$ cat src/rtl/jtag_pkg.sv
// jtag_pkg: IEEE 1149.1 TAP state encodings and sequencer FSM states, shared with the
// per-port boot-config engines. Also supplies the default `NUM_DEV port count.
`ifndef NUM_DEV
`define NUM_DEV 3
`endif

package jtag_pkg;

    localparam logic [3:0] TAP_TLR   = 4'hF;
    localparam logic [3:0] TAP_RTI   = 4'hC;
    localparam logic [3:0] TAP_SELDR = 4'h7;
    localparam logic [3:0] TAP_CAPDR = 4'h6;
    localparam logic [3:0] TAP_SHDR  = 4'h2;
    localparam logic [3:0] TAP_EX1DR = 4'h1;
    localparam logic [3:0] TAP_PAUDR = 4'h3;
    localparam logic [3:0] TAP_EX2DR = 4'h0;
    localparam logic [3:0] TAP_UPDDR = 4'h5;
    localparam logic [3:0] TAP_SELIR = 4'h4;
    localparam logic [3:0] TAP_CAPIR = 4'hE;
    localparam logic [3:0] TAP_SHIR  = 4'hA;
    localparam logic [3:0] TAP_EX1IR = 4'h9;
    localparam logic [3:0] TAP_PAUIR = 4'hB;
    localparam logic [3:0] TAP_EX2IR = 4'h8;
    localparam logic [3:0] TAP_UPDIR = 4'hD;

    typedef enum logic [1:0] {
        SEQ_IDLE = 2'd0,
        SEQ_RUN  = 2'd1,
        SEQ_WAIT = 2'd2,
        SEQ_FIN  = 2'd3
    } seq_state_e;

    function automatic int max_int(input int a, input int b);
        return (a > b) ? a : b;
    endfunction

endpackage

$ cat src/rtl/jtag_tap_sequencer_if.sv
// Control/status bundle between the boot controller, the config chain and the TAP sequencer.
`ifndef NUM_DEV
`define NUM_DEV 3
`endif

interface jtag_tap_sequencer_if;

    logic                 start;
    logic                 chain_done;
    logic [`NUM_DEV:0]    tck;
    logic [3:0]           tap_state;
    logic                 busy;
    logic                 boot_done;
    logic                 err;

    modport master (
        output start, chain_done,
        input  tck, tap_state, busy, boot_done, err
    );

    modport slave (
        input  start, chain_done,
        output tck, tap_state, busy, boot_done, err
    );

endinterface

$ cat src/rtl/jtag_tck_div.sv
// jtag_tck_div: enable-gated divider producing TCK (half-period TCK_DIV clk) plus 1-clk
// strobes that are high in the cycle whose closing clk edge makes tck rise or fall.
module jtag_tck_div #(
    parameter int TCK_DIV = 4
) (
    input  logic clk,
    input  logic rst_n,
    input  logic en,
    output logic tck_q,
    output logic fall_stb,
    output logic rise_stb
);

    localparam int               CNT_W    = $clog2(TCK_DIV);
    localparam logic [CNT_W-1:0] CNT_LAST = CNT_W'(TCK_DIV - 1);

    logic [CNT_W-1:0] cnt_q;
    logic             wrap;

    assign wrap     = en && (cnt_q == CNT_LAST);
    assign rise_stb = wrap && !tck_q;
    assign fall_stb = wrap &&  tck_q;

    // Dropping en parks tck low and rearms the count, so the first rise after
    // enabling is always exactly TCK_DIV clk away.
    always_ff @(posedge clk or negedge rst_n) begin
        if (!rst_n) begin
            // NOTE: non-blocking assignments so every register updates from the same pre-edge values.
            cnt_q <= '0;
            tck_q <= 1'b0;
        end else if (!en) begin
            cnt_q <= '0;
            tck_q <= 1'b0;
        end else if (wrap) begin
            cnt_q <= '0;
            tck_q <= ~tck_q;
        end else begin
            cnt_q <= cnt_q + CNT_W'(1);
        end
    end

endmodule

$ cat src/rtl/jtag_tap_sequencer.sv
// jtag_tap_sequencer: drives TCK and a common TAP state through the boot scan sequence.
// Optional JTAG_IR_SCAN_EN inserts an IR scan between Test-Logic-Reset and the DR scan.
module jtag_tap_sequencer
    import jtag_pkg::*;
#(
    parameter int TCK_DIV     = 4,
    parameter int TLR_TCKS    = 5,
    parameter int DR_LEN      = 32,
    parameter int IR_LEN      = 6,
    parameter int TIMEOUT_TCK = 1024
) (
    input  logic                 clk,
    input  logic                 rst_n,
    jtag_tap_sequencer_if.slave  bus
);

    localparam int SH_MAX = max_int(DR_LEN, IR_LEN);
    localparam int TLR_W  = $clog2(TLR_TCKS + 1);
    localparam int SH_W   = $clog2(SH_MAX + 1);
    localparam int TMO_W  = $clog2(TIMEOUT_TCK + 1);

    localparam logic [TLR_W-1:0] TLR_LAST = TLR_W'(TLR_TCKS);
    localparam logic [SH_W-1:0]  DR_LAST  = SH_W'(DR_LEN);
    localparam logic [TMO_W-1:0] TMO_LAST = TMO_W'(TIMEOUT_TCK - 1);
    localparam logic [TMO_W-1:0] TMO_SAT  = TMO_W'(TIMEOUT_TCK);
`ifdef JTAG_IR_SCAN_EN
    localparam logic [SH_W-1:0]  IR_LAST  = SH_W'(IR_LEN);
`endif

    seq_state_e       state_q, state_d;
    logic [3:0]       tap_q, tap_d;
    logic [TLR_W-1:0] tlr_cnt_q, tlr_cnt_d;
    logic [SH_W-1:0]  sh_cnt_q, sh_cnt_d;
    logic [TMO_W-1:0] tmo_cnt_q, tmo_cnt_d;
    logic             boot_done_q, boot_done_d;
    logic             err_q, err_d;
`ifdef JTAG_IR_SCAN_EN
    logic             ir_done_q, ir_done_d;
`endif

    logic busy;
    logic tck_q;
    logic fall_stb;
    logic rise_stb;

    assign busy = (state_q == SEQ_RUN) || (state_q == SEQ_WAIT);

    jtag_tck_div #(
        .TCK_DIV (TCK_DIV)
    ) u_tck_div (
        .clk      (clk),
        .rst_n    (rst_n),
        .en       (busy),
        .tck_q    (tck_q),
        .fall_stb (fall_stb),
        .rise_stb (rise_stb)
    );

    always_ff @(posedge clk or negedge rst_n) begin
        if (!rst_n) begin
            state_q     <= SEQ_IDLE;
            tap_q       <= TAP_TLR;
            tlr_cnt_q   <= '0;
            sh_cnt_q    <= '0;
            tmo_cnt_q   <= '0;
            boot_done_q <= 1'b0;
            err_q       <= 1'b0;
`ifdef JTAG_IR_SCAN_EN
            ir_done_q   <= 1'b0;
`endif
        end else begin
            state_q     <= state_d;
            tap_q       <= tap_d;
            tlr_cnt_q   <= tlr_cnt_d;
            sh_cnt_q    <= sh_cnt_d;
            tmo_cnt_q   <= tmo_cnt_d;
            boot_done_q <= boot_done_d;
            err_q       <= err_d;
`ifdef JTAG_IR_SCAN_EN
            ir_done_q   <= ir_done_d;
`endif
        end
    end

    always_comb begin
        // NOTE: every next-state signal gets its default first, so no path can infer a latch.
        state_d     = state_q;
        tap_d       = tap_q;
        tlr_cnt_d   = tlr_cnt_q;
        sh_cnt_d    = sh_cnt_q;
        tmo_cnt_d   = tmo_cnt_q;
        boot_done_d = boot_done_q;
        err_d       = err_q;
`ifdef JTAG_IR_SCAN_EN
        ir_done_d   = ir_done_q;
`endif

        case (state_q)
            SEQ_IDLE, SEQ_FIN: begin
                // tap_state is left alone here; TLR is re-entered on the first falling edge.
                if (bus.start) begin
                    state_d     = SEQ_RUN;
                    tlr_cnt_d   = '0;
                    sh_cnt_d    = '0;
                    tmo_cnt_d   = '0;
                    boot_done_d = 1'b0;
                    err_d       = 1'b0;
`ifdef JTAG_IR_SCAN_EN
                    ir_done_d   = 1'b0;
`endif
                end
            end

            SEQ_RUN: begin
                if (fall_stb) begin
                    if (tlr_cnt_q != TLR_LAST) begin
                        tap_d     = TAP_TLR;
                        tlr_cnt_d = tlr_cnt_q + TLR_W'(1);
                    end else begin
                        case (tap_q)
                            TAP_TLR:   tap_d = TAP_RTI;
                            TAP_RTI:   tap_d = TAP_SELDR;
`ifdef JTAG_IR_SCAN_EN
                            TAP_SELDR: tap_d = ir_done_q ? TAP_CAPDR : TAP_SELIR;
                            TAP_SELIR: tap_d = TAP_CAPIR;
                            TAP_CAPIR: begin
                                tap_d    = TAP_SHIR;
                                sh_cnt_d = SH_W'(1);
                            end
                            TAP_SHIR: begin
                                if (sh_cnt_q == IR_LAST) begin
                                    tap_d    = TAP_EX1IR;
                                    sh_cnt_d = '0;
                                end else begin
                                    sh_cnt_d = sh_cnt_q + SH_W'(1);
                                end
                            end
                            TAP_EX1IR: tap_d = TAP_UPDIR;
                            TAP_UPDIR: begin
                                tap_d     = TAP_SELDR;
                                ir_done_d = 1'b1;
                            end
`else
                            TAP_SELDR: tap_d = TAP_CAPDR;
`endif
                            TAP_CAPDR: begin
                                tap_d    = TAP_SHDR;
                                sh_cnt_d = SH_W'(1);
                            end
                            TAP_SHDR: begin
                                if (sh_cnt_q == DR_LAST) begin
                                    tap_d    = TAP_EX1DR;
                                    sh_cnt_d = '0;
                                end else begin
                                    sh_cnt_d = sh_cnt_q + SH_W'(1);
                                end
                            end
                            TAP_EX1DR: tap_d = TAP_UPDDR;
                            TAP_UPDDR: begin
                                tap_d     = TAP_RTI;
                                tmo_cnt_d = '0;
                                state_d   = SEQ_WAIT;
                            end
                            // Any state outside the walk restarts it from Test-Logic-Reset.
                            default:   tap_d = TAP_TLR;
                        endcase
                    end
                end
            end

            SEQ_WAIT: begin
                if (fall_stb) begin
                    if (bus.chain_done) begin
                        state_d     = SEQ_FIN;
                        boot_done_d = 1'b1;
                    end else if (tmo_cnt_q == TMO_LAST) begin
                        state_d   = SEQ_FIN;
                        err_d     = 1'b1;
                        tmo_cnt_d = TMO_SAT;
                    end else if (tmo_cnt_q != TMO_SAT) begin
                        tmo_cnt_d = tmo_cnt_q + TMO_W'(1);
                    end
                end
            end

            default: state_d = SEQ_IDLE;
        endcase
    end

    tap_stable_on_rise: assert property (
        @(posedge clk) disable iff (!rst_n) rise_stb |=> $stable(tap_q)
    );

    assign bus.tck       = {(`NUM_DEV + 1){tck_q}};
    assign bus.tap_state = tap_q;
    assign bus.busy      = busy;
    assign bus.boot_done = boot_done_q;
    assign bus.err       = err_q;

endmodule

$ cat src/flat_wrapper.sv
// flat-port wrapper written by rule: the top's interface ports become plain ports
module jtag_tap_sequencer_flat import jtag_pkg::*;
#(
    parameter int TCK_DIV     = 4,
    parameter int TLR_TCKS    = 5,
    parameter int DR_LEN      = 32,
    parameter int IR_LEN      = 6,
    parameter int TIMEOUT_TCK = 1024
)
  (clk, rst_n, bus_start, bus_chain_done, bus_tck, bus_tap_state, bus_busy, bus_boot_done, bus_err);
  jtag_tap_sequencer_if bus_i ();
  input  logic clk;
  input  logic rst_n;
  input wire logic [$bits(bus_i.start)-1:0] bus_start;
  input wire logic [$bits(bus_i.chain_done)-1:0] bus_chain_done;
  output wire logic [$bits(bus_i.tck)-1:0] bus_tck;
  output wire logic [$bits(bus_i.tap_state)-1:0] bus_tap_state;
  output wire logic [$bits(bus_i.busy)-1:0] bus_busy;
  output wire logic [$bits(bus_i.boot_done)-1:0] bus_boot_done;
  output wire logic [$bits(bus_i.err)-1:0] bus_err;
  assign bus_i.start = bus_start;
  assign bus_i.chain_done = bus_chain_done;
  assign bus_tck = bus_i.tck;
  assign bus_tap_state = bus_i.tap_state;
  assign bus_busy = bus_i.busy;
  assign bus_boot_done = bus_i.boot_done;
  assign bus_err = bus_i.err;
  jtag_tap_sequencer #(.TCK_DIV(TCK_DIV), .TLR_TCKS(TLR_TCKS), .DR_LEN(DR_LEN), .IR_LEN(IR_LEN), .TIMEOUT_TCK(TIMEOUT_TCK)) u_core (.clk(clk), .rst_n(rst_n), .bus(bus_i));
endmodule
$ cat config.mk
export PLATFORM = ihp-sg13g2
export DESIGN_NAME = jtag_tap_sequencer_flat
export DESIGN_NICKNAME = d
export VERILOG_FILES = /design/src/rtl/jtag_pkg.sv /design/src/rtl/jtag_tap_sequencer_if.sv /design/src/rtl/jtag_tck_div.sv /design/src/rtl/jtag_tap_sequencer.sv /design/src/flat_wrapper.sv
export SDC_FILE = /design/constraint.sdc
export NUM_CORES = 1
export LEC_CHECK = 0
export ABC_CLOCK_PERIOD_IN_PS = 2000
export BUFFER_PORTS_ARGS = -buffer_cell sg13g2_buf_1
export CAP_MARGIN = 15
export CELL_PAD_IN_SITES_DETAIL_PLACEMENT = 1
export CELL_PAD_IN_SITES_GLOBAL_PLACEMENT = 2
export CORE_ASPECT_RATIO = 0.75
export CORE_MARGIN = 24
export CORE_UTILIZATION = 35
export CTS_BUF_LIST = sg13g2_buf_4 sg13g2_buf_8 sg13g2_buf_16
export DETAILED_ROUTE_END_ITERATION = 10
export PLACE_DENSITY_LB_ADDON = 0.1
export SLEW_MARGIN = 15
export SYNTH_ARGS = -nofsm -noshare
export SYNTH_HDL_FRONTEND = slang
export SYNTH_HIERARCHICAL = 1
export SYNTH_SLANG_ARGS = --single-unit
$ cat constraint.sdc
create_clock -name clk -period 2 [get_ports clk]
set_clock_uncertainty 0.15 [all_clocks]
set_input_delay 0.2 -clock clk [delete_from_list [all_inputs] [get_ports clk]]
set_output_delay 0.2 -clock clk [all_outputs]
set_load 0.02 [all_outputs]
$ cat ihp-sg13g2_excerpts/config.mk
# Excerpt of ihp-sg13g2/config.mk
# The design's config.mk overrides what is set with ?=.
export DONT_USE_CELLS += \
sg13g2_lgcp_1 \
sg13g2_sighold \
sg13g2_slgcp_1 \
sg13g2_dfrbp_2
export IO_PLACER_V ?= Metal2
export IO_PLACER_H ?= Metal3
export MIN_ROUTING_LAYER    ?= Metal2
export MAX_ROUTING_LAYER    ?= Metal5
$ cat ihp-sg13g2_excerpts/tech.lef
# Excerpt of ihp-sg13g2/lef/sg13g2_tech.lef
LAYER Metal2
  TYPE ROUTING ;
  DIRECTION VERTICAL ;
  PITCH 0.48 ;
  WIDTH 0.20 ;
END Metal2
LAYER Metal3
  TYPE ROUTING ;
  DIRECTION HORIZONTAL ;
  PITCH 0.42 ;
  WIDTH 0.20 ;
END Metal3
LAYER Metal4
  TYPE ROUTING ;
  DIRECTION VERTICAL ;
  PITCH 0.48 ;
  WIDTH 0.20 ;
END Metal4
LAYER Metal5
  TYPE ROUTING ;
  DIRECTION HORIZONTAL ;
  PITCH 0.42 ;
  WIDTH 0.20 ;
END Metal5
# Excerpt of ihp-sg13g2/lef/sg13g2_stdcell.lef
SITE CoreSite
  CLASS CORE ;
  SIZE 0.48 BY 3.78 ;
END CoreSite
$ cat ihp-sg13g2_excerpts/setRC.tcl
# Excerpt of ihp-sg13g2/setRC.tcl
# Resistance in kohm and capacitance in pF, per um of wire. Final timing uses extracted values instead.
set_layer_rc -layer Metal2 -resistance 2.53519E-03 -capacitance 1.69121E-04
set_layer_rc -layer Metal3 -resistance 1.54329E-03 -capacitance 1.82832E-04
set_layer_rc -layer Metal4 -resistance 6.31424E-04 -capacitance 1.66454E-04
set_layer_rc -layer Metal5 -resistance 6.84051E-04 -capacitance 8.57431E-05
set_wire_rc -signal -resistance 2.07259E-03 -capacitance 1.73072E-04
set_wire_rc -clock -resistance 2.48603E-03 -capacitance 1.44812E-04
$ cat ihp-sg13g2_excerpts/cells.lib
/* Excerpt of the cell library that the flow read, with its values unchanged. Cells: for some kinds
   of gate, the type with the most total area after synthesis (run 1). Some cells of the worst setup
   path after synthesis (run 1) are included. Delay tables are given for some arcs of that path, cut
   to the rows and columns near its slews and loads. Other cells, attributes and tables are omitted.
   */
/* ihp-sg13g2/lib/sg13g2_stdcell_typ_1p20V_25C.lib */
library (sg13g2_stdcell_typ_1p20V_25C) {
  delay_model : table_lookup;
  capacitive_load_unit (1,pf);
  leakage_power_unit : "1pW";
  time_unit : "1ns";
  voltage_unit : "1V";
  nom_temperature : 25;
  nom_voltage : 1.2;
  operating_conditions (sg13g2_stdcell_typ_1p20V_25C) {
    process : 1;
    temperature : 25;
    voltage : 1.2;
  }
  lu_table_template (TIMING_DELAY_7x7ds1) {
    variable_1 : input_net_transition;
    variable_2 : total_output_net_capacitance;
  }
  cell (sg13g2_a21oi_1) {
    area : 9.072;
    cell_leakage_power : 114.477;
    pin (Y) {
      direction : "output";
      function : "!((A1*A2)+B1)";
    }
    pin (A1) {
      direction : "input";
      capacitance : 0.00301392;
      rise_capacitance : 0.00298592;
      fall_capacitance : 0.00304192;
    }
    pin (A2) {
      direction : "input";
      capacitance : 0.00304949;
      rise_capacitance : 0.00309582;
      fall_capacitance : 0.00300316;
    }
    pin (B1) {
      direction : "input";
      capacitance : 0.00287829;
      rise_capacitance : 0.0029488;
      fall_capacitance : 0.00280779;
    }
  }
  cell (sg13g2_dfrbpq_1) {
    area : 48.9888;
    cell_leakage_power : 510.516;
    pin (Q) {
      direction : "output";
      function : "IQ";
    }
    pin (CLK) {
      direction : "input";
      capacitance : 0.00276968;
      rise_capacitance : 0.00296935;
      fall_capacitance : 0.00253673;
    }
    pin (D) {
      direction : "input";
      capacitance : 0.00141962;
      rise_capacitance : 0.00140953;
      fall_capacitance : 0.00142972;
    }
    pin (RESET_B) {
      direction : "input";
      capacitance : 0.00508666;
      rise_capacitance : 0.00509659;
      fall_capacitance : 0.00507838;
    }
    ff (IQ,IQN) {
      clear : "RESET_B'";
      clocked_on : "CLK";
      next_state : "D";
    }
  }
  cell (sg13g2_inv_1) {
    area : 5.4432;
    pin (Y) {
      direction : "output";
      function : "!(A)";
      timing () {
        related_pin : "A";
        timing_sense : negative_unate;
        timing_type : combinational;
        cell_fall (TIMING_DELAY_7x7ds1) {
          index_1 ("0.174, 0.3294");
          index_2 ("0.001, 0.0234");
          values ( \
            "0.0504068, 0.151895", \
            "0.0639681, 0.20284" \
          );
        }
      }
    }
    pin (A) {
      direction : "input";
      capacitance : 0.00286745;
      rise_capacitance : 0.0029192;
      fall_capacitance : 0.00281571;
    }
  }
  cell (sg13g2_mux2_1) {
    area : 18.144;
    pin (X) {
      direction : "output";
      function : "(!S*A0)+(S*A1)";
      timing () {
        related_pin : "A0";
        timing_sense : positive_unate;
        timing_type : combinational;
        cell_fall (TIMING_DELAY_7x7ds1) {
          index_1 ("0.0186, 0.0966");
          index_2 ("0.001, 0.0234");
          values ( \
            "0.0971854, 0.171616", \
            "0.128783, 0.204304" \
          );
        }
      }
    }
    pin (A0) {
      direction : "input";
      capacitance : 0.00278055;
      rise_capacitance : 0.00282301;
      fall_capacitance : 0.00273808;
    }
    pin (A1) {
      direction : "input";
      capacitance : 0.00288461;
      rise_capacitance : 0.0029269;
      fall_capacitance : 0.00284232;
    }
    pin (S) {
      direction : "input";
      capacitance : 0.00505031;
      rise_capacitance : 0.00509659;
      fall_capacitance : 0.00500403;
    }
  }
  cell (sg13g2_nand3_1) {
    area : 9.072;
    pin (Y) {
      direction : "output";
      function : "!(A*B*C)";
      timing () {
        related_pin : "A";
        timing_sense : negative_unate;
        timing_type : combinational;
        cell_fall (TIMING_DELAY_7x7ds1) {
          index_1 ("0.0186, 0.0966, 0.174, 0.3294");
          index_2 ("0.001, 0.0234");
          values ( \
            "0.0439296, 0.180243", \
            "0.0694206, 0.217081", \
            "0.0856332, 0.252329", \
            "0.108146, 0.311207" \
          );
        }
      }
    }
    pin (A) {
      direction : "input";
      capacitance : 0.00287977;
      rise_capacitance : 0.00291574;
      fall_capacitance : 0.0028438;
    }
    pin (B) {
      direction : "input";
      capacitance : 0.00300949;
      rise_capacitance : 0.00311491;
      fall_capacitance : 0.00290407;
    }
    pin (C) {
      direction : "input";
      capacitance : 0.00297917;
      rise_capacitance : 0.00310025;
      fall_capacitance : 0.00285809;
    }
  }
  cell (sg13g2_nor2_1) {
    area : 7.2576;
    pin (Y) {
      direction : "output";
      function : "!(A+B)";
      timing () {
        related_pin : "B";
        timing_sense : negative_unate;
        timing_type : combinational;
        cell_rise (TIMING_DELAY_7x7ds1) {
          index_1 ("0.0186, 0.0966");
          index_2 ("0.001, 0.0234");
          values ( \
            "0.0354437, 0.167884", \
            "0.0583183, 0.203188" \
          );
        }
      }
    }
    pin (A) {
      direction : "input";
      capacitance : 0.00304068;
      rise_capacitance : 0.00301218;
      fall_capacitance : 0.00306918;
    }
    pin (B) {
      direction : "input";
      capacitance : 0.00291906;
      rise_capacitance : 0.00299277;
      fall_capacitance : 0.00284534;
    }
  }
  cell (sg13g2_o21ai_1) {
    area : 9.072;
    cell_leakage_power : 126.64;
    pin (Y) {
      direction : "output";
      function : "!((A1+A2)*B1)";
    }
    pin (A1) {
      direction : "input";
      capacitance : 0.00337155;
      rise_capacitance : 0.00346418;
      fall_capacitance : 0.00327892;
    }
    pin (A2) {
      direction : "input";
      capacitance : 0.0033406;
      rise_capacitance : 0.00352754;
      fall_capacitance : 0.00315366;
    }
    pin (B1) {
      direction : "input";
      capacitance : 0.00320963;
      rise_capacitance : 0.00329962;
      fall_capacitance : 0.00311964;
    }
  }
}
### Use of the excerpt's cells after synthesis (run 1)

Cells by type:

| cell | number | total area (µm²) |
|---|---|---|
| dfrbpq_1 | 31 | 1,518.7 |
| o21ai_1 | 21 | 190.5 |
| a21oi_1 | 18 | 163.3 |
| nor2_1 | 17 | 123.4 |
| nand3_1 | 12 | 108.9 |
| mux2_1 | 5 | 90.7 |
| inv_1 | 14 | 76.2 |
| other types (25) | 107 | 1,141.1 |
| all cells | 225 | 3,412.7 |

### Worst setup path after synthesis (run 1), arc by arc

No wires, ideal clock.

| launch | value |
|---|---|
| path kind | reg-to-reg |
| clock arrival at the launching flip-flop | 0.0000 ns |

Arcs:

| cell | pins | edges | input slew (ns) | fanout | load capacitance (pF) | cell delay (ns) | arrival at the output (ns) |
|---|---|---|---|---|---|---|---|
| dfrbpq_1 | CLK -> Q | rise -> fall | 0.0000 | 2 | 0.0218 | 0.1963 | 0.1963 |
| xnor2_1 | B -> Y | fall -> fall | 0.0742 | 3 | 0.0103 | 0.1334 | 0.3297 |
| inv_1 | A -> Y | fall -> rise | 0.0823 | 6 | 0.0326 | 0.1459 | 0.4756 |
| nand3_1 | A -> Y | rise -> fall | 0.1431 | 2 | 0.0057 | 0.1125 | 0.5881 |
| nor2_1 | B -> Y | fall -> rise | 0.0907 | 7 | 0.0206 | 0.1828 | 0.7709 |
| inv_1 | A -> Y | rise -> fall | 0.1888 | 2 | 0.0058 | 0.0742 | 0.8450 |
| mux2_1 | A0 -> X | fall -> fall | 0.0535 | 2 | 0.0056 | 0.1267 | 0.9717 |
| a221oi_1 | C1 -> Y | fall -> rise | 0.0430 | 3 | 0.0075 | 0.1186 | 1.0903 |
| buf_2 | A -> X | rise -> rise | 0.1632 | 10 | 0.0311 | 0.1620 | 1.2523 |
| o21ai_1 | B1 -> Y | rise -> fall | 0.0768 | 1 | 0.0028 | 0.0550 | 1.3073 |
| mux2_1 | A1 -> X | fall -> fall | 0.0540 | 1 | 0.0014 | 0.1128 | 1.4201 |

| at the end point | value |
|---|---|
| data arrival time | 1.4201 ns |
| required time | 1.7281 ns |
| setup slack | 0.3080 ns |

==> metrics.yaml, run 1 <==
setup_path:
  cp_data_required_time_ns: 1.96
  worstReg2RegStart: "u_core/state_q[1]"
  r2r-end: "u_core/tmo_cnt_q[8]"
  cpMaxStageDelayCell: "dfrbpq_1"
  endpoint_kind: "flop"
  path_class: "reg2reg"
  start_kind: "flop"
  worstPathCellList: "xnor2_1 -> inv_1 -> nand3_1 -> nor2_2 -> inv_1 -> mux2_1 -> a221oi_1 -> buf_2 -> o21ai_1 -> mux2_1"
  ff2ff_setup_slack_ns: 0.19
  reg2reg_depth: 10
  cp-endpoint: "u_core/tmo_cnt_q[8]"
  cp.arrival_ns: 1.77
  cp.depth: 10
  max_stage_delay_ns: 0.22
  crit_buf_inv: 3
  cp-startpoint: "u_core/state_q[1]"
  crit_fanout: 8
  path_delay_family: "buffers and inverters"
drt:
  first_iter_violations: 66
  post_drt_via_cell_ratio: 6.69
  wl_per_cell_um: 28.0
  wl_um: 7090
  route.metal4.wl_um: 89
  drc: 0
  firstDrtPassIters: 4
  drt-metal2-wl_um: 3610
  ant_nets: 0
  vias: 1693
  dr_wl_metal3_um: 3400
die:
  n_tap_cell: 0
  die_w_um: 162
  ios: 15
  rows: 21
  initial_core_util_pct: 37.7
  core_um2: 9030
  die_y_um: 133
  dieArea_um2: 21600
finish:
  multi_input_area_um2: 1670
  mostFrequentLayoutCell: "dfrbpq_1"
  seqCellArea_um2: 1520
  layout_common_cells: "dfrbpq_1 (31), buf_1 (28), o21ai_1 (21)"
  area_growth_pct: 6.45
  nFillCells: 657
  diodes: 0
  drive_gt1_share_pct: 7.11
  final_util_pct: 40.1
  postLayoutCellArea_um2: 3630
  final-instance-count-excl-fill: 253
  nets: 258
pwr:
  p_leak_uw: 0.326
  peakVddDrop_uv: 3690
  power.density_nw_per_um2: 313
sta:
  fin_crit_sh_pct: 90.3
  slew_viol_final: 0
  hold_ws_ns: 0.121
  worst_slew_pin_slew_ns: 0.336
  setup_viol_count_final: 0
  fin_setup_tns_ns: 0
  slew_headroom_pct: 86.6
  rsz0062_at_grt: "no"
  finalHoldViolCount: 0
  fanout_violations: 0
  period_needed_ns: 1.81
  fmaxAchievable_mhz: 553
synth:
  synth_warnings: 5
  syn_inst: 224
  synth_nets: 228
  avgSynthCellArea_um2: 15.2
  netlist_area_um2: 3410
clock_tree:
  cts.sinks: 31
  cts.hold.buffers_added: 0
  clkLatencyLatePin_ns: 0.23
  htree_levels: 3
  clkSlewWorstSetupHoldPaths_ns: 0.04
  tritoncts: "built"
  cts_made_buffers: 9
  ctsLongestPathBuffers: 2
  root_buffer: "buf_4"
min_path:
  min_path_type: "in2async"
place:
  hpwl_um: 5390
  io_buffers: 14
  placedCellCount: 242
  place_area_um2: 3460
  place_congestion: 0.461
grt:
  grt_pass1_wl_um: 11300
  antenna_found_initial: 0
  grt_pass1_vias: 1811
  grt_max_degree: 9
  gr-total-overflow: 0
  grtUsageTotal_pct: 4.66
run:
  cap_violations: 0
status:
  outcome: "finished, final reports clean"
[report_power, final]
group	internal, uW	total (uW)	switching [uW]
clock	166	322	156
combinational	2.95	14.7	11.7
sequential	797	797	0
total	966	1130	168
[worst register-to-register path, stage by stage (launching register included)]
cell	delay (ns)
dfrbpq_1	0.22
xnor2_1	0.15
inv_1	0.12
nand3_1	0.11
nor2_2	0.16
inv_1	0.09
mux2_1	0.14
a221oi_1	0.17
buf_2	0.19
o21ai_1	0.06
mux2_1	0.12
[through the flow]
stage	power [uW]	worst slack (ns)
5_1_grt	1170	0.0250
3_5_place_dp	821	0.0275
3_3_place_gp	820	0.172
4_1_cts	1150	0.0629
2_1_floorplan	808	0.337
6_report	1130	0.193
[worst min-delay path by stage]
stage / cells past startpoint / end / slack (ns)
after global placement: 2 / u_core/bus.err / 0.13
after global routing: 3 / u_core/bus.boot_done / 0.11
after floorplan: 1 / u_core/u_tck_div/cnt_q[0] / 0.12
after CTS: 3 / u_core/bus.boot_done / 0.10
after detailed placement: 2 / u_core/bus.err / 0.14
final: 1 / u_core/bus.tap_state[0] / 0.12
[routing by layer]
layer	track usage (%)	part of all wire, %	vias up
Metal5	0	0	-
Metal2	11.0	51	798
Metal3	7.98	48	24
Metal4	0	1.3	0
Metal1	-	-	871
[sequential cells by signal, indices dropped and copies added (netlist names)]
signal,count
u_core/bus.boot_done,1
u_core/bus.err,1
u_core/bus.tap_state,4
u_core/sh_cnt_q,6
u_core/state_q,2
u_core/tlr_cnt_q,3
u_core/tmo_cnt_q,11
u_core/u_tck_div/cnt_q,2
u_core/u_tck_div/tck_q,1
[layout make-up]
type                    instances  area share, %
clock buffers                   9           3.60
multi-input cells             167           45.9
repair buffers                 30           6.11
inverters                      15           2.30
flip-flops and latches         31           41.9
clock inverters                 1          0.150
[repair_timing]
| item | CTS | global route |
|---|---|---|
| pin swaps | 0 | 1 |
| endpoints found under the setup margin | 1 | 16 |
| gates resized for setup | 1 | 3 |
| setup buffers | 0 | 1 |
| endpoints found under the hold margin | 0 | 0 |
No activity file was read; power rests on OpenSTA's default activity.
==> run 2, diff against run 1 <==
--- a/config.mk
+++ b/config.mk
@@ -5,7 +5,7 @@
 export SDC_FILE = /design/constraint.sdc
 export NUM_CORES = 1
 export LEC_CHECK = 0
-export ABC_CLOCK_PERIOD_IN_PS = 2000
+export ABC_CLOCK_PERIOD_IN_PS = 2100
 export BUFFER_PORTS_ARGS = -buffer_cell sg13g2_buf_1
 export CAP_MARGIN = 15
 export CELL_PAD_IN_SITES_DETAIL_PLACEMENT = 1
==> constraint.sdc (replaced) <==
create_clock -name clk -period 2.1 [get_ports clk]
set_clock_uncertainty 0.15 [all_clocks]
set_input_delay 0.21 -clock clk [delete_from_list [all_inputs] [get_ports clk]]
set_output_delay 0.21 -clock clk [all_outputs]
set_load 0.02 [all_outputs]
==> run 2 against run 1 <==
  * Sequential cell count stayed put
  * Sequential share of layout area rose by 0.36 points
  * Sequential power shrank 4.8%
  * Global-route usage is 0.22 points lower
  * Critical path depth unchanged
  * Via count fell by 5.0%
  * Worst hold slack worse by 0.065 ns
  * Clock-buffer cell count stayed put
  * Die area did not move
  * Worst setup slack gained 0.035 ns
==> metrics.yaml, run 2 (synthesis results as in run 1) <==
sta:
  fin_setup_tns_ns: 0  # unchanged
  fmaxAchievable_mhz: 534  # was 553 MHz
  rsz0062_at_grt: "no"  # unchanged
  fanout_violations: 0  # unchanged
  worst_slew_pin_slew_ns: 0.421  # was 0.336 ns
  slew_viol_final: 0  # unchanged
  setup_slack_ns: 0.228  # was 0.193 ns
  finalHoldViolCount: 0  # unchanged
  fin_crit_sh_pct: 89.1  # was 90.3%
  hold_ws_ns: 0.0558  # was 0.121 ns
  slew_headroom_pct: 83.2  # was 86.6%
  setup_viol_count_final: 0  # unchanged
  period_needed_ns: 1.87  # was 1.81 ns
pwr:
  swShare_pct: 14.4  # was 14.8%
  clkPwrFrac_pct: 28.1  # was 28.4%
  p_leak_uw: 0.329  # was 0.326 uW
  power.density_nw_per_um2: 299  # was 313 nW/um2
  power.switching_uw: 154  # was 168 uW
  power_frac_seq_pct: 70.7  # was 70.3%
  p_int_uw: 920  # was 966 uW
  peakVddDrop_uv: 6950  # was 3690 uV
  p_comb_share_pct: 1.3  # about the same
finish:
  layout_common_cells: "dfrbpq_1 (31), buf_1 (27), o21ai_1 (21)"  # was dfrbpq_1 (31), buf_1 (28), o21ai_1 (21)
  largest_reg_flops: 11  # unchanged
  nets: 256  # was 258
  mostFrequentLayoutCell: "dfrbpq_1"  # unchanged
  diodes: 0  # unchanged
  drive_gt1_share_pct: 5.58  # was 7.11%
  area_growth_pct: 5.54  # was 6.45%
  final-instance-count-excl-fill: 251  # was 253
  max_flop_register: "u_core/tmo_cnt_q"  # unchanged
status:
  outcome: "finished, final reports clean"  # unchanged
grt:
  gr-total-overflow: 0  # unchanged
  grt_pass1_wl_um: 10800  # was 11300 um
  antenna_found_initial: 0  # unchanged
  grt_max_degree: 9  # unchanged
  grtUsageTotal_pct: 4.44  # was 4.66%
  grt_pass1_vias: 1736  # was 1811
setup_path:
  max_stage_delay_ns: 0.25  # was 0.22 ns
  crit_top_cell: "nor2_1"
  path_class: "reg2reg"  # unchanged
  start_kind: "flop"  # unchanged
  crit_fanout: 6  # was 8
  cp_data_required_time_ns: 2.05  # was 1.96 ns
  worstPathCellList: "xnor2_1 -> inv_1 -> nand3_1 -> nor2_1 -> buf_1 -> nor2b_1 -> nand2_1 -> nor4_2 -> a21oi_1 -> nor2_1"  # was xnor2_1 -> inv_1 -> nand3_1 -> nor2_2 -> inv_1 -> mux2_1 -> a221oi_1 -> buf_2 -> o21ai_1 -> mux2_1
  endpoint_kind: "flop"  # unchanged
  cpMaxStageDelayCell: "nor4_2"  # was dfrbpq_1
  cp.arrival_ns: 1.82  # was 1.77 ns
die:
  core_um2: 9030  # unchanged
  n_tap_cell: 0  # unchanged
  die_y_um: 133  # unchanged
  initial_core_util_pct: 37.7  # unchanged
  die_w_um: 162  # unchanged
  ios: 15  # unchanged
  rows: 21  # unchanged
  dieArea_um2: 21600  # unchanged
place:
  place_congestion: 0.461  # about the same
  place_ws_ns: 0.225  # was 0.0275 ns
  hpwl_um: 5180  # was 5390 um
  io_buffers: 14  # unchanged
  placedCellCount: 241  # was 242
drt:
  post_drt_via_cell_ratio: 6.41  # was 6.69
  ant_nets: 0  # unchanged
  vias: 1609  # was 1693
  wl_per_cell_um: 26.3  # was 28.0 um
  drc: 0  # unchanged
  first_iter_violations: 47  # was 66
  drt-metal2-wl_um: 3460  # was 3610 um
  firstDrtPassIters: 4  # unchanged
  wl_um: 6600  # was 7090 um
  dr_wl_metal3_um: 3120  # was 3400 um
  route.metal4.wl_um: 18  # was 89 um
clock_tree:
  ctsLongestPathBuffers: 2  # unchanged
  htree_levels: 3  # unchanged
  clkLatencyLatePin_ns: 0.22  # was 0.23 ns
  cts.hold.buffers_added: 0  # unchanged
  post-cts-setup-buffers: 0  # unchanged
  root_buffer: "buf_4"  # unchanged
  tritoncts: "built"  # unchanged
  cts-resized-gates: 0  # was 1
  clkSlewWorstSetupHoldPaths_ns: 0.04  # about the same
  cts.sinks: 31  # unchanged
  cts_made_buffers: 9  # unchanged
min_path:
  min_path_type: "in2async"  # unchanged
run:
  cap_violations: 0  # unchanged
run 2: area by class of cell:
class,count,area [um2]
fillers,656,5440
multi-input cells,167,1650
flip-flops and latches,31,1520
repair buffers,28,205
clock buffers,9,131
inverters,15,83.5
clock inverters,1,5.44
run 2: metrics by stage:
| step | power (uW) | utilization (%) | instance area, um2 |
|---|---|---|---|
| 6_report | 1070 | 39.8 | 3590 |
| 5_1_grt | 1120 | 39.8 | 3590 |
| 4_1_cts | 1080 | 39.8 | 3590 |
| 3_5_place_dp | 781 | 38.3 | 3460 |
| 3_3_place_gp | 781 | 38.3 | 3460 |
| 2_1_floorplan | 770 | - | 3410 |
run 2: final timing paths:
path | from | depth (start not counted) | end | slack, ns
worst min-delay path | rst_n | 1 | u_core/sh_cnt_q[2] | 0.06
min in group clk | bus_chain_done | 3 | u_core/state_q[0] | 0.12
worst min register to register | u_core/bus.err | 2 | u_core/bus.err | 0.16
worst max-delay path | u_core/state_q[0] | 10 | u_core/sh_cnt_q[2] | 0.23
max in group asynchronous | rst_n | 3 | u_core/bus.err | 1.19
worst max register to register | u_core/state_q[0] | 10 | u_core/sh_cnt_q[2] | 0.23
run 2: metal layers:
| metal | vias to the layer above | share of wire [%] | track usage, % |
|---|---|---|---|
| Metal1 | 865 | - | - |
| Metal2 | 736 | 52 | 10.3 |
| Metal3 | 8 | 47 | 7.73 |
| Metal4 | 0 | 0.27 | 0 |
| Metal5 | - | 0 | 0 |
run 2: power by group through the flow:
| stage | sequential, uW | combinational, uW | clock (uW) |
|---|---|---|---|
| floorplan | 768 | 1.65 | 0 |
| global placement | 767 | 13.7 | 0 |
| detailed placement | 767 | 13.9 | 0 |
| CTS | 759 | 14.0 | 311 |
| global route | 758 | 15.7 | 342 |
| finish | 759 | 13.6 | 302 |
run 2: critical path, delay by kind of cell, from the launching register on:
kind / cells / cell delay (ns)
simple gates: 6 / 0.81
buf+inv: 2 / 0.29
flops: 1 / 0.22
xor+xnor: 1 / 0.16
compound gates: 1 / 0.13
==> run 3, diff against run 2 <==
--- a/config.mk
+++ b/config.mk
@@ -5,7 +5,7 @@
 export SDC_FILE = /design/constraint.sdc
 export NUM_CORES = 1
 export LEC_CHECK = 0
-export ABC_CLOCK_PERIOD_IN_PS = 2100
+export ABC_CLOCK_PERIOD_IN_PS = 1800
 export BUFFER_PORTS_ARGS = -buffer_cell sg13g2_buf_1
 export CAP_MARGIN = 15
 export CELL_PAD_IN_SITES_DETAIL_PLACEMENT = 1
@@ -16,6 +16,7 @@
 export CTS_BUF_LIST = sg13g2_buf_4 sg13g2_buf_8 sg13g2_buf_16
 export DETAILED_ROUTE_END_ITERATION = 10
 export PLACE_DENSITY_LB_ADDON = 0.1
+export SETUP_SLACK_MARGIN = 0.4
 export SLEW_MARGIN = 15
 export SYNTH_ARGS = -nofsm -noshare
 export SYNTH_HDL_FRONTEND = slang
==> constraint.sdc (replaced) <==
create_clock -name clk -period 1.8 [get_ports clk]
set_clock_uncertainty 0.15 [all_clocks]
set_input_delay 0.18 -clock clk [delete_from_list [all_inputs] [get_ports clk]]
set_output_delay 0.18 -clock clk [all_outputs]
set_load 0.02 [all_outputs]
==> run 3 against run 2 <==
  * Worst hold slack gained 0.044 ns
  * Critical path type unchanged
  * Highest routed layer is now Metal5
  * Utilization rose by 5.4 points
  * Global-route usage is 0.76 points higher
  * Critical endpoint is now u_core/tmo_cnt_q[3]
  * Combinational power up 30%
  * Non-clock buffer count increased by 36
==> metrics.yaml, run 3 (synthesis results as in run 1) <==
setup_path:
  crit_buf_inv: 3  # was 2
  cp.depth: 10  # unchanged
  cp_data_required_time_ns: 1.77  # was 2.05 ns
  max_stage_delay_ns: 0.19  # was 0.25 ns
  ff2ff_setup_slack_ns: 0.25  # was 0.23 ns
  path_class: "reg2reg"  # unchanged
  path_delay_family: "compound AO/OA/AOI/OAI gates"  # was simple AND/OR/NAND/NOR gates
  start_kind: "flop"  # unchanged
  endpoint_kind: "flop"  # unchanged
  crit_top_cell: "inv_2"  # was nor2_1
  crit_fanout: 6  # unchanged
  cp-endpoint: "u_core/tmo_cnt_q[3]"  # was u_core/sh_cnt_q[2]
  cpMaxStageDelayCell: "dfrbpq_2"  # was nor4_2
  cp-startpoint: "u_core/state_q[1]"  # was u_core/state_q[0]
  r2r-end: "u_core/tmo_cnt_q[3]"  # was u_core/sh_cnt_q[2]
  reg2reg_depth: 10  # unchanged
  worstPathCellList: "xnor2_1 -> inv_2 -> nand3_1 -> nor2_2 -> inv_2 -> mux2_1 -> a221oi_1 -> buf_2 -> o21ai_1 -> a21o_1"  # was xnor2_1 -> inv_1 -> nand3_1 -> nor2_1 -> buf_1 -> nor2b_1 -> nand2_1 -> nor4_2 -> a21oi_1 -> nor2_1
  cp.arrival_ns: 1.53  # was 1.82 ns
  worstReg2RegStart: "u_core/state_q[1]"  # was u_core/state_q[0]
finish:
  max_flop_register: "u_core/tmo_cnt_q"  # unchanged
  final-instance-count-excl-fill: 293  # was 251
  diodes: 0  # unchanged
  postLayoutCellArea_um2: 4080  # was 3590 um2
  nets: 292  # was 256
  mostFrequentLayoutCell: "buf_1"  # was dfrbpq_1
  drive_gt1_share_pct: 20.1  # was 5.58%
  largest_reg_flops: 11  # unchanged
  nFillCells: 661  # was 656
  area_growth_pct: 19.8  # was 5.54%
  final_util_pct: 45.2  # was 39.8%
  layout_common_cells: "buf_1 (48), dfrbpq_1 (29), o21ai_1 (21)"  # was dfrbpq_1 (31), buf_1 (27), o21ai_1 (21)
pwr:
  power_frac_seq_pct: 68.6  # was 70.7%
  swShare_pct: 15.9  # was 14.4%
  p_int_uw: 1080  # was 920 uW
  clkPwrFrac_pct: 30.0  # was 28.1%
  power.switching_uw: 206  # was 154 uW
  power.density_nw_per_um2: 316  # was 299 nW/um2
  peakVddDrop_uv: 4250  # was 6950 uV
  p_leak_uw: 0.296  # was 0.329 uW
  fin_total_pwr_uw: 1290  # was 1070 uW
  p_comb_share_pct: 1.4  # was 1.3%
clock_tree:
  clkSlewWorstSetupHoldPaths_ns: 0.04  # about the same
  cts_made_buffers: 9  # unchanged
  cts.sinks: 31  # unchanged
  root_buffer: "buf_4"  # unchanged
  clkLatencyLatePin_ns: 0.24  # was 0.22 ns
  cts.hold.buffers_added: 0  # unchanged
  tritoncts: "built"  # unchanged
  htree_levels: 3  # unchanged
  ctsLongestPathBuffers: 2  # unchanged
drt:
  wl_per_cell_um: 27.4  # was 26.3 um
  vias: 1888  # was 1609
  ant_nets: 0  # unchanged
  drt-metal2-wl_um: 4280  # was 3460 um
  route.metal4.wl_um: 221  # was 18 um
  wl_um: 8020  # was 6600 um
  post_drt_via_cell_ratio: 6.44  # was 6.41
  first_iter_violations: 120  # was 47
  firstDrtPassIters: 4  # unchanged
  drc: 0  # unchanged
  dr_wl_metal3_um: 3510  # was 3120 um
status:
  outcome: "finished, final reports clean"  # unchanged
sta:
  worst_slew_pin_slew_ns: 0.294  # was 0.421 ns
  finalHoldViolCount: 0  # unchanged
  rsz0062_at_grt: "yes"  # was no
  slew_headroom_pct: 88.3  # was 83.2%
  setup_viol_count_final: 0  # unchanged
  slew_viol_final: 0  # unchanged
  fin_crit_sh_pct: 86.3  # was 89.1%
  fin_setup_tns_ns: 0  # unchanged
  period_needed_ns: 1.55  # was 1.87 ns
  fanout_violations: 0  # unchanged
  fmaxAchievable_mhz: 644  # was 534 MHz
grt:
  grt_pass1_vias: 1909  # was 1736
  grtUsageTotal_pct: 5.20  # was 4.44%
  grt_pass1_wl_um: 12600  # was 10800 um
  gr-total-overflow: 0  # unchanged
  antenna_found_initial: 0  # unchanged
  grt_max_degree: 9  # unchanged
die:
  core_um2: 9030  # unchanged
  initial_core_util_pct: 37.7  # unchanged
  rows: 21  # unchanged
  die_w_um: 162  # unchanged
  n_tap_cell: 0  # unchanged
  ios: 15  # unchanged
  dieArea_um2: 21600  # unchanged
  die_y_um: 133  # unchanged
place:
  hpwl_um: 5510  # was 5180 um
  placedCellCount: 245  # was 241
  io_buffers: 14  # unchanged
  place_congestion: 0.478  # was 0.461
  place_area_um2: 3510  # was 3460 um2
run:
  cap_violations: 0  # unchanged
min_path:
  min_path_type: "in2async"  # unchanged
==> run 3: cell types whose count changed in the layout (fill, tap and decap cells not counted), sizes merged <==
| cell | before | now |
|---|---|---|
| inv | 16 | 22 |
| buf | 37 | 73 |
==> run 3: cell type report <==
cell class	instances	area (um2)	area share [%]
Timing Repair Buffer	64	510	12.5
Clock buffer	9	131	3.20
Clock inverter	7	38.1	0.934
Multi-Input combinational cell	167	1790	43.9
Inverter	15	87.1	2.14
Sequential cell	31	1520	37.3
==> run 3: worst reg2reg max path, stage by stage, from the launching register on <==
cell and delay [ns]:
dfrbpq_2 0.19, xnor2_1 0.13, inv_2 0.05, nand3_1 0.09, nor2_2 0.15, inv_2 0.05
mux2_1 0.14, a221oi_1 0.12, buf_2 0.17, o21ai_1 0.07, a21o_1 0.12
==> run 3: how the worst min path moves through the flow <==
stage,cells past startpoint,to,slack (ns)
after floorplan,1,u_core/u_tck_div/cnt_q[0],0.12
after global placement,2,u_core/bus.err,0.14
after detailed placement,1,u_core/state_q[1],0.15
after CTS,3,u_core/bus.boot_done,0.08
after global routing,3,u_core/bus.boot_done,0.10
final,1,u_core/tmo_cnt_q[2],0.1
==> run 3: power by group through the flow <==
stage / Combinational (uW) / Sequential, uW / Clock, uW
floorplan: 1.92 / 896 / 0
global placement: 16.8 / 895 / 0
detailed placement: 17.7 / 895 / 0
CTS: 17.8 / 885 / 395
global route: 20.0 / 884 / 429
finish: 17.7 / 886 / 387
==> run 3: repair_timing <==
item                                    4_1_cts  5_1_grt
endpoints found under the setup margin       27       27
hold endpoints to repair                      0        0
gates cloned                                  0        0
pin swaps                                    19       11
setup buffers                                24        8
gates resized for setup                      24       13
==> run 3: stage by stage <==
step                      setup WS [ns]  hold WS [ns]
after floorplan                   0.260         0.123
after global placement           0.0983         0.141
after detailed placement        -0.0380         0.154
after CTS                         0.277        0.0802
after global routing              0.101         0.104
final                             0.246        0.0996
==> run 3: routing by layer <==
| metal | vias to the layer above | track usage (%) | part of all wire (%) |
|---|---|---|---|
| Metal5 | - | 0 | 0.15 |
| Metal4 | 3 | 0 | 2.8 |
| Metal3 | 44 | 8.07 | 44 |
| Metal2 | 888 | 13.4 | 53 |
| Metal1 | 953 | - | - |
